--- config.mk ---
export PLATFORM = ihp-sg13g2
export DESIGN_NAME = sr2axil_master
export DESIGN_NICKNAME = d
export VERILOG_FILES = /design/src/rtl/aosf1_types_pkg.sv /design/src/rtl/sr2axil_master.sv
export SDC_FILE = /design/constraint.sdc
export NUM_CORES = 1
export LEC_CHECK = 0
export ABC_AREA = 1
export BUFFER_PORTS_ARGS = -buffer_cell sg13g2_buf_2
export CORE_MARGIN = 17
export CORE_UTILIZATION = 40
export DETAILED_ROUTE_END_ITERATION = 7
export PLACE_DENSITY = 0.66
export RECOVER_POWER = 50
export SLEW_MARGIN = 20
export SYNTH_ARGS = -nofsm -noshare
export SYNTH_HDL_FRONTEND = slang
export SYNTH_SLANG_ARGS = --single-unit
--- constraint.sdc ---
create_clock -name clk_main_a0 -period 1.8 [get_ports clk_main_a0]
set_clock_uncertainty 0.2 [all_clocks]
set_input_delay 0.36 -clock clk_main_a0 [delete_from_list [all_inputs] [get_ports clk_main_a0]]
set_output_delay 0.36 -clock clk_main_a0 [all_outputs]
set_load 0.02 [all_outputs]
--- src/rtl/aosf1_types_pkg.sv ---
// AOSF1Types: shared SoftReg/AXI-Lite definitions for the F1 register fabric.
//   - SoftRegReq / SoftRegResp  : 64-bit SoftReg request/response bundles
//   - F1_SR2AXIL_TIMEOUT_CYCLES : default response watchdog limit
//   - F1_SR2AXIL_TIMEOUT_DATA   : read data returned when the watchdog fires
//   - AXI_RESP_*                : AXI-Lite BRESP/RRESP encodings
package AOSF1Types;

    typedef struct packed {
        logic        valid;
        logic        isWrite;
        logic [63:0] addr;
        logic [63:0] data;
    } SoftRegReq;

    typedef struct packed {
        logic        valid;
        logic [63:0] data;
    } SoftRegResp;

    localparam int          F1_SR2AXIL_TIMEOUT_CYCLES = 1024;
    localparam logic [63:0] F1_SR2AXIL_TIMEOUT_DATA   = 64'hDEADDEAD_DEADDEAD;

    localparam logic [1:0] AXI_RESP_OKAY   = 2'b00;
    localparam logic [1:0] AXI_RESP_EXOKAY = 2'b01;
    localparam logic [1:0] AXI_RESP_SLVERR = 2'b10;
    localparam logic [1:0] AXI_RESP_DECERR = 2'b11;

endpackage

--- src/rtl/sr2axil_master.sv ---
// sr2axil_master: converts one 64-bit SoftReg request at a time into two
// 32-bit AXI-Lite beats (low word at addr[W-1:3]+0, high word at +4) and
// reassembles read beats into a single 64-bit SoftReg response.
//
// Ports:
//   clk_main_a0, rst_main_n           clock, asynchronous active-low reset
//   sr_req_valid/isWrite/addr/data    SoftReg request in
//   sr_req_grant                      request accepted (combinational, IDLE only)
//   sr_resp_valid/data                one-cycle read response pulse, data held
//   m_axil_aw*/w*/b*/ar*/r*           AXI-Lite master channels (outputs registered)
//   axil_err                          sticky error flag, cleared only by reset
//
// Optional feature macro: SR2AXIL_TIMEOUT_EN -- response watchdog of
// TIMEOUT_CYCLES; on expiry the block flags an error, returns the timeout
// pattern for reads and refuses further requests until reset.
module sr2axil_master
    import AOSF1Types::*;
#(
    parameter int ADDR_WIDTH     = 32,
    parameter int TIMEOUT_CYCLES = F1_SR2AXIL_TIMEOUT_CYCLES
) (
    input  logic                  clk_main_a0,
    input  logic                  rst_main_n,
    input  logic                  sr_req_valid,
    input  logic                  sr_req_isWrite,
    input  logic [ADDR_WIDTH-1:0] sr_req_addr,
    input  logic [63:0]           sr_req_data,
    output logic                  sr_req_grant,
    output logic                  sr_resp_valid,
    output logic [63:0]           sr_resp_data,
    output logic [ADDR_WIDTH-1:0] m_axil_awaddr,
    output logic                  m_axil_awvalid,
    input  logic                  m_axil_awready,
    output logic [31:0]           m_axil_wdata,
    output logic [3:0]            m_axil_wstrb,
    output logic                  m_axil_wvalid,
    input  logic                  m_axil_wready,
    input  logic [1:0]            m_axil_bresp,
    input  logic                  m_axil_bvalid,
    output logic                  m_axil_bready,
    output logic [ADDR_WIDTH-1:0] m_axil_araddr,
    output logic                  m_axil_arvalid,
    input  logic                  m_axil_arready,
    input  logic [31:0]           m_axil_rdata,
    input  logic [1:0]            m_axil_rresp,
    input  logic                  m_axil_rvalid,
    output logic                  m_axil_rready,
    output logic                  axil_err
);

    typedef enum logic [2:0] {IDLE, WR_ISSUE, WR_RESP, RD_ISSUE, RD_RESP} state_t;

    state_t                state_reg;
    logic                  beat_reg;      // 0 = low word, 1 = high word
    logic [ADDR_WIDTH-4:0] addr_hi_reg;   // 8-byte aligned request address
    logic [31:0]           wr_hi_reg;     // high write word, issued on the second beat
    logic [31:0]           rd_lo_reg;     // low read word, held until the high beat returns

    // Byte offset [2:0] is ignored: beats always land on +0 and +4.
    logic unused_addr_lsbs;
    assign unused_addr_lsbs = ^sr_req_addr[2:0];

`ifdef SR2AXIL_TIMEOUT_EN
    localparam int CNT_W = $clog2(TIMEOUT_CYCLES + 1);
    logic [CNT_W-1:0] tmo_cnt_reg;
    logic             tmo_dead_reg;   // watchdog fired; block is parked until reset
    logic             tmo_hit;
    // Fires on the last cycle of the window so the response is visible
    // exactly TIMEOUT_CYCLES cycles after entering the wait state.
    assign tmo_hit      = (tmo_cnt_reg == CNT_W'(TIMEOUT_CYCLES - 1));
    assign sr_req_grant = sr_req_valid && (state_reg == IDLE) && !tmo_dead_reg;
`else
    logic unused_tmo;
    assign unused_tmo   = (TIMEOUT_CYCLES != 0);
    assign sr_req_grant = sr_req_valid && (state_reg == IDLE);
`endif

    always_ff @(posedge clk_main_a0 or negedge rst_main_n) begin
        if (!rst_main_n) begin
            state_reg      <= IDLE;
            beat_reg       <= 1'b0;
            addr_hi_reg    <= '0;
            wr_hi_reg      <= '0;
            rd_lo_reg      <= '0;
            sr_resp_valid  <= 1'b0;
            sr_resp_data   <= '0;
            m_axil_awaddr  <= '0;
            m_axil_awvalid <= 1'b0;
            m_axil_wdata   <= '0;
            m_axil_wstrb   <= '0;
            m_axil_wvalid  <= 1'b0;
            m_axil_bready  <= 1'b0;
            m_axil_araddr  <= '0;
            m_axil_arvalid <= 1'b0;
            m_axil_rready  <= 1'b0;
            axil_err       <= 1'b0;
`ifdef SR2AXIL_TIMEOUT_EN
            tmo_cnt_reg    <= '0;
            tmo_dead_reg   <= 1'b0;
`endif
        end else begin
            sr_resp_valid <= 1'b0;
`ifdef SR2AXIL_TIMEOUT_EN
            // Counter runs only while waiting for B/R; any other state clears
            // it, so every entry into a wait state starts from zero.
            if (state_reg == WR_RESP || state_reg == RD_RESP)
                tmo_cnt_reg <= tmo_cnt_reg + 1'b1;
            else
                tmo_cnt_reg <= '0;
`endif
            case (state_reg)
                IDLE: begin
                    if (sr_req_grant) begin
                        addr_hi_reg <= sr_req_addr[ADDR_WIDTH-1:3];
                        wr_hi_reg   <= sr_req_data[63:32];
                        beat_reg    <= 1'b0;
                        if (sr_req_isWrite) begin
                            m_axil_awaddr  <= {sr_req_addr[ADDR_WIDTH-1:3], 3'b000};
                            m_axil_wdata   <= sr_req_data[31:0];
                            m_axil_wstrb   <= 4'hF;
                            m_axil_awvalid <= 1'b1;
                            m_axil_wvalid  <= 1'b1;
                            state_reg      <= WR_ISSUE;
                        end else begin
                            m_axil_araddr  <= {sr_req_addr[ADDR_WIDTH-1:3], 3'b000};
                            m_axil_arvalid <= 1'b1;
                            state_reg      <= RD_ISSUE;
                        end
                    end
                end
                WR_ISSUE: begin
                    // AW and W retire independently; a dropped valid marks
                    // that channel as already done for this beat.
                    if (m_axil_awready) m_axil_awvalid <= 1'b0;
                    if (m_axil_wready)  m_axil_wvalid  <= 1'b0;
                    if ((!m_axil_awvalid || m_axil_awready) &&
                        (!m_axil_wvalid  || m_axil_wready)) begin
                        m_axil_bready <= 1'b1;
                        state_reg     <= WR_RESP;
                    end
                end
                WR_RESP: begin
                    if (m_axil_bvalid) begin
                        m_axil_bready <= 1'b0;
                        if (m_axil_bresp != AXI_RESP_OKAY) axil_err <= 1'b1;
                        if (!beat_reg) begin
                            beat_reg       <= 1'b1;
                            m_axil_awaddr  <= {addr_hi_reg, 3'b100};
                            m_axil_wdata   <= wr_hi_reg;
                            m_axil_awvalid <= 1'b1;
                            m_axil_wvalid  <= 1'b1;
                            state_reg      <= WR_ISSUE;
                        end else begin
                            state_reg <= IDLE;
                        end
                    end
`ifdef SR2AXIL_TIMEOUT_EN
                    else if (tmo_hit) begin
                        m_axil_bready <= 1'b0;
                        axil_err      <= 1'b1;
                        tmo_dead_reg  <= 1'b1;
                        state_reg     <= IDLE;
                    end
`endif
                end
                RD_ISSUE: begin
                    if (m_axil_arready) begin
                        m_axil_arvalid <= 1'b0;
                        m_axil_rready  <= 1'b1;
                        state_reg      <= RD_RESP;
                    end
                end
                RD_RESP: begin
                    if (m_axil_rvalid) begin
                        m_axil_rready <= 1'b0;
                        if (m_axil_rresp != AXI_RESP_OKAY) axil_err <= 1'b1;
                        if (!beat_reg) begin
                            rd_lo_reg      <= m_axil_rdata;
                            beat_reg       <= 1'b1;
                            m_axil_araddr  <= {addr_hi_reg, 3'b100};
                            m_axil_arvalid <= 1'b1;
                            state_reg      <= RD_ISSUE;
                        end else begin
                            sr_resp_valid <= 1'b1;
                            sr_resp_data  <= {m_axil_rdata, rd_lo_reg};
                            state_reg     <= IDLE;
                        end
                    end
`ifdef SR2AXIL_TIMEOUT_EN
                    else if (tmo_hit) begin
                        m_axil_rready <= 1'b0;
                        axil_err      <= 1'b1;
                        tmo_dead_reg  <= 1'b1;
                        sr_resp_valid <= 1'b1;
                        sr_resp_data  <= F1_SR2AXIL_TIMEOUT_DATA;
                        state_reg     <= IDLE;
                    end
`endif
                end
                default: state_reg <= IDLE;
            endcase
        end
    end

endmodule

==> results of run 1 <==
## kinds of logic (layout without fill, tap and decap cells)
group / count (synthesis) / in the layout / share of synthesized area [%]
AOI/OAI and AO/OA: 253 / 253 / 10.7
buffers and inverters: 201 / 663 / 8.92
and+or+nand+nor: 496 / 496 / 18.5
muxes: 32 / 32 / 2.69
other: 1 / 4 / 0.0336
DFF: 261 / 261 / 59.2
## final cells by class
type                            instances  area share, %
Tie cell                                4          0.109
Inverter                              107           2.20
Multi-Input combinational cell        781           25.8
Sequential cell                       261           47.9
Timing Repair Buffer                  506           16.2
Clock buffer                           50           7.69
## where the power goes
part	switching [W]	total (W)	internal, W
Combinational	0.00414	0.00661	0.00247
Sequential	0.000805	0.0121	0.0113
Clock	0.00177	0.00539	0.00362
## per-layer routing
metal	up-vias	wire length, um	part of all wire [%]	GRT usage [%]
Metal1	5132	-	-	-
Metal2	4264	26100	56	21.9
Metal3	118	19600	42	12.9
Metal4	0	851	1.8	0.0301
Metal5	-	0	0	0
## stage by stage
step	cell area (sq um)	total power [W]	utilization (%)
detailed placement	24800	0.0190	47.2
global placement	24800	0.0188	47.2
finish	26700	0.0241	50.7
CTS	26900	0.0244	51.1
global route	26700	0.0253	50.7
floorplan	21600	0.0167	-
## layout by cell type (no fill, tap or decap), types with 6 or more instances in the layout
cell type / instances
nand2_1: 299
dfrbpq_1: 261
buf_2: 249
buf_1: 235
o21ai_1: 212
inv_1: 105
nand3_1: 71
nand2_2: 65
nor2_1: 46
buf_16: 40
a21oi_1: 37
mux2_1: 32
buf_8: 15
buf_4: 14
nand2b_1: 6
## worst min path at each step
stage / startpoint / to / slack, ns / cells past startpoint
after floorplan: rd_lo_reg[0] / rd_lo_reg[0] / 0.07 / 2
after global placement: m_axil_wdata[17] / m_axil_wdata[17] / 0.08 / 2
after detailed placement: axil_err / axil_err / 0.08 / 1
after CTS: sr_req_data[62] / wr_hi_reg[30] / 0.00006 / 3
after global routing: sr_req_data[62] / wr_hi_reg[30] / 0.004 / 3
final: sr_req_data[34] / wr_hi_reg[2] / 0.03 / 3
## tightest hold or removal path: stages
cell and delay [ns]:
buf_2 0.06, nand2_1 0.04, o21ai_1 0.04
## cells in the mapped netlist
| library cell | count |
|---|---|
| nor2_2 | 4 |
| buf_4 | 20 |
| nor3_1 | 3 |
| mux2_1 | 32 |
| nor3_2 | 1 |
| nor2_1 | 46 |
| buf_1 | 26 |
| o21ai_1 | 212 |
| buf_2 | 29 |
| dfrbpq_1 | 261 |
| buf_8 | 12 |
| inv_2 | 2 |
| nand2_1 | 299 |
| nand2b_1 | 6 |
| a21oi_1 | 37 |
| a22oi_1 | 3 |
| tielo | 1 |
| nand2_2 | 65 |
| buf_16 | 7 |
| a21o_1 | 1 |
| inv_1 | 105 |
| nor2b_1 | 1 |
| nand3_1 | 71 |
## timing repair
item                                   in CTS  in global routing
gates resized for setup                     0                  1
endpoints found under the hold margin       1                  2
hold buffers                                1                  2
setup endpoints to repair                   0                  1
==> reports/results.ini, run 1 <==
[pwr]
peakVddDrop_mv=33.4
p_leak_nw=1780
p_per_area_nw_per_um2=902

[cells_and_area]
nets=1844
largest_register_ffs=64
regMostFlops=sr_resp_data
multiInputGateArea_sq_um=6890
diodes=0
areaGrowthSynthToFinish_pct=23.4
fillers=3061
seq_area_sq_um=12800
drive_above_1_share_pct=22.8
fin_cells=1709

[yosys]
synth_top_area_share_pct=59.2
yosys.area.top_type=dfrbpq_1
yosysWarnings=1
synth_area_sq_um=21600
seq_area_frac_synth_pct=59.2
syn_area_per_cell_sq_um=17.4
yosys_register_bits=261
netlist_instances=1244
synth_cell_type_count=23
yosys-top-cells-area=dfrbpq_1 59%, nand2_1 10%, o21ai_1 8.9%

[critical_path]
startpoint_type=register
crit_arrival_ns=1.10
critPathCaptureType=output port
timing.rr.start=state_reg[1]
crit_path_end=sr_req_grant
path_class=reg2out
path_buf_inv=2
r2r_end=m_axil_araddr[20]
r2r_cells=7
crit_fanout=7
r2r_slack_ns=0.20
cp_num_cells=5
cp_slowest_cell=dfrbpq_1
max_stage_delay_ns=0.23
cp.required_ns=1.24
path_cells=nor2_2 > nand2_2 > nor2_1 > buf_8 > buf_2
crit_family=simple AND/OR/NAND/NOR gates
startpoint=state_reg[2]

[sta]
fin_crit_ns=1.66
finalSetupViolCount=0
fanout_violations=0
slew_violations=0
fin_tns_setup_ns=0
tightest_slew_ns=0.322
hold_ws_ns=0.0315
hold_viol=0
period_share_pct=92.2
layout_setup_ws_ns=0.141
max_freq_mhz=603
slew_headroom_pct=87.1
rsz0062_at_grt=no

[grt]
grt_usage_pct=8.46
grt_pass1_vias=10036
grt_max_degree=9
grt_first_pass_wirelength_um=71500
overflow=0
antenna_found_initial=0

[drt]
vias=9514
ant_nets=0
wl_per_cell_um=27.2
drt-total-wl_um=46500
drcViolationCount=0
dr.pass1.iters=4
via_per_inst=5.57
first_iter_violations=569

[hold_path]
min_path_type=in2reg

[floorplan]
die_w_um=266
die_y_um=266
io_pins=313
n_tap_cell=0
core-area_sq_um=52600
die-area_sq_um=71000
start_util_pct=41.1
rows=60

[clocking]
cts.path.max_buffers=3
cts_sinks=261
cts_tree=done
path_clk_slew_ns=0.03
h-tree-depth=3
cts_root_buffer=buf_8
cts_made_buffers=42
clk_latency_ns=0.30
postCtsSetupBuffers=0

[placed_design]
pre_cts_ws_ns=0.178
place_congestion=0.551
dp_hpwl_um=37600
io_buffers=305
dp.cells=1656

[run_status]
status=finished clean

[run]
cap_violations=0

Note: power is estimated with default switching activity, not from simulation.
==> inputs of run 2 (changes only) <==
CELL_PAD_IN_SITES_DETAIL_PLACEMENT = 1   (was unset)
CELL_PAD_IN_SITES_GLOBAL_PLACEMENT = 1   (was unset)
PLACE_DENSITY = 0.8   (was 0.66)
==> reports/results.ini, run 2 (synthesis results as in run 1) <==
[drt]
drcViolationCount=0  ; unchanged
ant_nets=0  ; unchanged
dr.pass1.iters=5  ; was 4
wl_per_cell_um=30.1  ; was 27.2 um
vias=9737  ; was 9514
first_iter_violations=508  ; was 569
via_per_inst=5.71  ; was 5.57
drt-total-wl_um=51300  ; was 46500 um

[floorplan]
die_w_um=266  ; unchanged
start_util_pct=41.1  ; unchanged
die-area_sq_um=71000  ; unchanged
n_tap_cell=0  ; unchanged
core-area_sq_um=52600  ; unchanged
die_y_um=266  ; unchanged
rows=60  ; unchanged
io_pins=313  ; unchanged

[sta]
hold_viol=0  ; unchanged
slew_headroom_pct=86.6  ; was 87.1%
layout_setup_ws_ns=0.113  ; was 0.141 ns
hold_ws_ns=0.0326  ; was 0.0315 ns
fin_crit_ns=1.69  ; was 1.66 ns
rsz0062_at_grt=yes  ; was no
tightest_slew_ns=0.336  ; was 0.322 ns
max_freq_mhz=593  ; was 603 MHz
fanout_violations=0  ; unchanged
slew_violations=0  ; unchanged
period_share_pct=93.7  ; was 92.2%
finalSetupViolCount=0  ; unchanged

[cells_and_area]
drive_above_1_share_pct=23.0  ; was 22.8%
fillers=3559  ; was 3061
diodes=0  ; unchanged
regMostFlops=sr_resp_data  ; unchanged
final_common_cell=nand2_1  ; unchanged
nets=1840  ; was 1844
final_area_sq_um=26700  ; about the same
areaGrowthSynthToFinish_pct=23.5  ; was 23.4%
final_cell_mix=299 x nand2_1, 261 x dfrbpq_1, 249 x buf_2, 226 x buf_1, 212 x o21ai_1  ; was 299 x nand2_1, 261 x dfrbpq_1, 249 x buf_2, 235 x buf_1, 212 x o21ai_1
largest_register_ffs=64  ; unchanged

[hold_path]
hold_depth=3  ; unchanged
min_path_type=in2reg  ; unchanged

[placed_design]
placed_area_sq_um=24700  ; was 24800 sq um
pre_cts_ws_ns=0.121  ; was 0.178 ns
place_congestion=0.553  ; was 0.551
io_buffers=305  ; unchanged
dp_hpwl_um=40900  ; was 37600 um

[clocking]
clk_latency_ns=0.30  ; about the same
path_clk_slew_ns=0.03  ; about the same
h-tree-depth=3  ; unchanged
cts.path.max_buffers=3  ; unchanged
cts_tree=done  ; unchanged
cts_root_buffer=buf_8  ; unchanged
cts_made_buffers=42  ; unchanged
cts_sinks=261  ; unchanged

[critical_path]
crit_fanout=8  ; was 7
r2r_cells=11  ; was 7
max_stage_delay_ns=0.23  ; about the same
path_cells=nor2_2 > buf_2 > buf_1 > nand3_1 > nand2_2 > nor2_2 > nand2_2 > buf_4 > buf_1 > nand2_2 > nand2_1  ; was nor2_2 > nand2_2 > nor2_1 > buf_8 > buf_2
path_class=reg2reg  ; was reg2out
crit_arrival_ns=1.68  ; was 1.10 ns
cpMostUsedCell=nand2_2
critPathCaptureType=register  ; was output port
cp_slowest_cell=dfrbpq_1  ; unchanged
cp.required_ns=1.79  ; was 1.24 ns
startpoint_type=register  ; unchanged

[pwr]
peakVddDrop_mv=24.8  ; was 33.4 mV
p_per_area_nw_per_um2=909  ; was 902 nW/um^2
p_leak_nw=1630  ; was 1780 nW

[grt]
grt_max_degree=9  ; unchanged
overflow=0  ; unchanged
grt_pass1_vias=10447  ; was 10036
grt_usage_pct=9.26  ; was 8.46%
grt_first_pass_wirelength_um=77600  ; was 71500 um
antenna_found_initial=0  ; unchanged

[run]
cap_violations=0  ; unchanged

[run_status]
status=finished clean  ; unchanged

[run 2: changes by cell type in the layout (fill, tap and decap cells not counted)]
| cell | change |
|---|---|
| nor2_2 | +1 |
| buf_1 | -9 |
| nor2_1 | -1 |
| buf_4 | +1 |
| dlygate4sd3_1 | +4 |
[run 2: where the power goes]
part	switching, W	internal, W
clock network	0.00178	0.00362
registers	0.000816	0.0113
logic	0.00433	0.00245
[run 2: layout make-up]
| cell class | count | area (sq um) | share of cell area, % |
|---|---|---|---|
| multi-input combinational | 781 | 6890 | 25.8 |
| tie | 4 | 29.0 | 0.109 |
| sequential | 261 | 12800 | 47.9 |
| inverter | 107 | 586 | 2.20 |
| timing repair buffer | 502 | 4350 | 16.3 |
| clock buffer | 50 | 2050 | 7.68 |
[run 2: path summary, 6_finish.rpt]
kind / start / to / slack, ns
setup / recovery: state_reg[0] / m_axil_wdata[13] / 0.11
hold / removal: sr_req_data[55] / wr_hi_reg[23] / 0.03
max in group asynchronous: rst_main_n / m_axil_wdata[8] / 0.31
hold reg to reg: m_axil_araddr[24] / m_axil_araddr[24] / 0.09
setup reg to reg: state_reg[0] / m_axil_wdata[13] / 0.11
min in group asynchronous: rst_main_n / sr_resp_data[25] / 0.23
[run 2: what timing repair did]
item	in CTS	in global routing
endpoints found under the setup margin	1	41
setup buffers	2	0
gates resized for setup	0	11
hold buffers	3	4
pin swaps	1	0
endpoints found under the hold margin	3	4
[run 2: per-stage QoR]
step	util, %	TNS [ns]	instances	power [W]
CTS	51.0	0	1701	0.0245
floorplan	-	0	1247	0.0167
global route	50.8	-0.00323	1705	0.0255
detailed placement	47.0	0	1646	0.0190
global placement	47.0	0	1646	0.0187
finish	50.8	0	1705	0.0243
[run 2: worst max-delay path: cells and delay by family (launching register included)]
family,cells,cell delay (ns)
buffers and inverters,4,0.57
AND/OR/NAND/NOR,7,0.57
flip-flops,1,0.23
[run 2: layer usage]
metal / track usage [%] / wire [um] / up-vias
Metal5: 0 / 0 / -
Metal4: 0.132 / 745 / 0
Metal3: 13.5 / 20900 / 110
Metal2: 24.6 / 29700 / 4500
Metal1: - / - / 5127
==> inputs of run 3 (changes only) <==
CORE_UTILIZATION = 43   (was 40)
PLACE_DENSITY = 0.85   (was 0.8)
==> reports/results.ini, run 3 (synthesis results as in run 1) <==
[drt]
ant_nets=0  ; unchanged
drt-total-wl_um=51200  ; was 51300 um
wl_per_cell_um=30.0  ; was 30.1 um
vias=9975  ; was 9737
via_per_inst=5.84  ; was 5.71
first_iter_violations=588  ; was 508
dr.pass1.iters=4  ; was 5
drcViolationCount=0  ; unchanged

[floorplan]
core-area_sq_um=49000  ; was 52600 sq um
die-area_sq_um=66700  ; was 71000 sq um
die_y_um=258  ; was 266 um
io_pins=313  ; unchanged
start_util_pct=44.1  ; was 41.1%
rows=58  ; was 60
n_tap_cell=0  ; unchanged
die_w_um=258  ; was 266 um

[grt]
grt_pass1_vias=10527  ; was 10447
grt_usage_pct=9.82  ; was 9.26%
antenna_found_initial=0  ; unchanged
overflow=0  ; unchanged
grt_max_degree=9  ; unchanged
grt_first_pass_wirelength_um=76600  ; was 77600 um

[pwr]
power.net_switching_w=0.00700  ; was 0.00693 W
peakVddDrop_mv=27.0  ; was 24.8 mV
p_per_area_nw_per_um2=911  ; was 909 nW/um^2
pwr-share-seq_pct=49.8  ; about the same
clockPowerShare_pct=22.3  ; about the same
pwr-share-comb_pct=27.9  ; was 28.0%
p_sw_share_pct=28.9  ; was 28.6%
p_int_w=0.0172  ; was 0.0173 W
p_leak_nw=1410  ; was 1630 nW

[placed_design]
dp_hpwl_um=40500  ; was 40900 um
place_congestion=0.550  ; was 0.553
placed_area_sq_um=24700  ; about the same
io_buffers=305  ; unchanged

[sta]
finalSetupViolCount=0  ; unchanged
max_freq_mhz=593  ; about the same
fin_crit_ns=1.69  ; about the same
period_share_pct=93.7  ; about the same
rsz0062_at_grt=no  ; was yes
fin_tns_setup_ns=0  ; unchanged
fanout_violations=0  ; unchanged
tightest_slew_ns=0.311  ; was 0.336 ns
slew_violations=0  ; unchanged
hold_viol=0  ; unchanged
slew_headroom_pct=87.6  ; was 86.6%

[hold_path]
min_path_type=in2reg  ; unchanged

[critical_path]
max_stage_delay_ns=0.22  ; was 0.23 ns
crit_family=simple AND/OR/NAND/NOR gates  ; unchanged
r2r_slack_ns=0.12  ; was 0.11 ns
path_cells=nor2_2 > nand2_2 > nor2_1 > buf_8 > buf_2  ; was nor2_2 > buf_2 > buf_1 > nand3_1 > nand2_2 > nor2_2 > nand2_2 > buf_4 > buf_1 > nand2_2 > nand2_1
path_buf_inv=2  ; was 4
critPathCaptureType=output port  ; was register
crit_fanout=8  ; unchanged
cp_slowest_cell=dfrbpq_2  ; was dfrbpq_1
crit_arrival_ns=1.13  ; was 1.68 ns
startpoint_type=register  ; unchanged
path_class=reg2out  ; was reg2reg
cp.required_ns=1.24  ; was 1.79 ns

[cells_and_area]
diodes=0  ; unchanged
nets=1843  ; was 1840
fillers=3251  ; was 3559
final_area_sq_um=26600  ; was 26700 sq um
largest_register_ffs=64  ; unchanged
multiInputGateArea_sq_um=6890  ; about the same
final_cell_mix=299 x nand2_1, 260 x dfrbpq_1, 246 x buf_1, 243 x buf_2, 212 x o21ai_1  ; was 299 x nand2_1, 261 x dfrbpq_1, 249 x buf_2, 226 x buf_1, 212 x o21ai_1
final_common_cell=nand2_1  ; unchanged
drive_above_1_share_pct=22.0  ; was 23.0%
areaGrowthSynthToFinish_pct=23.1  ; was 23.5%
seq_area_sq_um=12800  ; about the same
regMostFlops=sr_resp_data  ; unchanged

[clocking]
cts_sinks=261  ; unchanged
clk_latency_ns=0.30  ; about the same
path_clk_slew_ns=0.03  ; about the same
cts_tree=done  ; unchanged
cts.path.max_buffers=3  ; unchanged
cts_made_buffers=42  ; unchanged
h-tree-depth=3  ; unchanged
cts_root_buffer=buf_8  ; unchanged

[run_status]
status=finished clean  ; unchanged

[run]
cap_violations=0  ; unchanged

[run 3: changes by cell type in the layout (fill, tap and decap cells not counted), sizes merged]
cell,change
buf,+4
dlygate4sd3,-1
[run 3: worst paths after layout]
path                                      start                end  cells after the start
worst max register to register     state_reg[0]  m_axil_awaddr[30]                      7
worst min-delay path            sr_req_data[34]       wr_hi_reg[2]                      3
min in group asynchronous            rst_main_n  m_axil_araddr[18]                      2
worst max-delay path               state_reg[0]       sr_req_grant                      5
worst min register to register  m_axil_wdata[6]    m_axil_wdata[6]                      2
max in group asynchronous            rst_main_n       wr_hi_reg[5]                      4
[run 3: worst register-to-register path, delay by kind of cell (launching register included)]
kind                   cells  stage delay [ns]
buffers and inverters      4             0.80
AND/OR/NAND/NOR            3             0.36
flip-flops                 1             0.22
[run 3: power groups by stage]
| stage | Combinational [W] | Clock, W | Sequential, W |
|---|---|---|---|
| after floorplan | 0.00394 | 0 | 0.0127 |
| after global placement | 0.00659 | 0 | 0.0121 |
| after detailed placement | 0.00688 | 0 | 0.0121 |
| after CTS | 0.00697 | 0.00546 | 0.0121 |
| after global routing | 0.00752 | 0.00566 | 0.0122 |
| final | 0.00677 | 0.00541 | 0.0121 |
[run 3: routing by layer]
layer	share of wire, %	up-vias	track usage (%)	routed length (um)
Metal5	0	-	0	0
Metal4	1.3	0	0	682
Metal3	40	124	14.2	20400
Metal2	59	4716	26.3	30100
Metal1	-	5135	-	-
[run 3: timing repair]
item | 4_1_cts | 5_1_grt
gates resized for setup | 0 | 2
hold buffers | 3 | 3
hold endpoints to repair | 3 | 3
setup buffers | 0 | 4
endpoints found under the setup margin | 0 | 16
[run 3: area by class of cell]
type,count,area share (%)
multi-input combinational,781,25.9
timing repair buffer,505,16.0
sequential,261,48.1
clock buffer,50,7.70
inverter,107,2.20
tie,4,0.109
[run 3: per-stage QoR]
stage	setup slack [ns]	std cells	hold slack, ns	total power [W]	util, %
final	0.113	1708	0.0279	0.0242	54.3
after global routing	0.00584	1708	0.00290	0.0254	54.3
after CTS	0.0221	1701	0.00151	0.0245	54.6
after detailed placement	0.0815	1648	0.0784	0.0190	50.3
after global placement	0.154	1648	0.0762	0.0187	50.3
after floorplan	0.477	1247	0.0675	0.0167	-
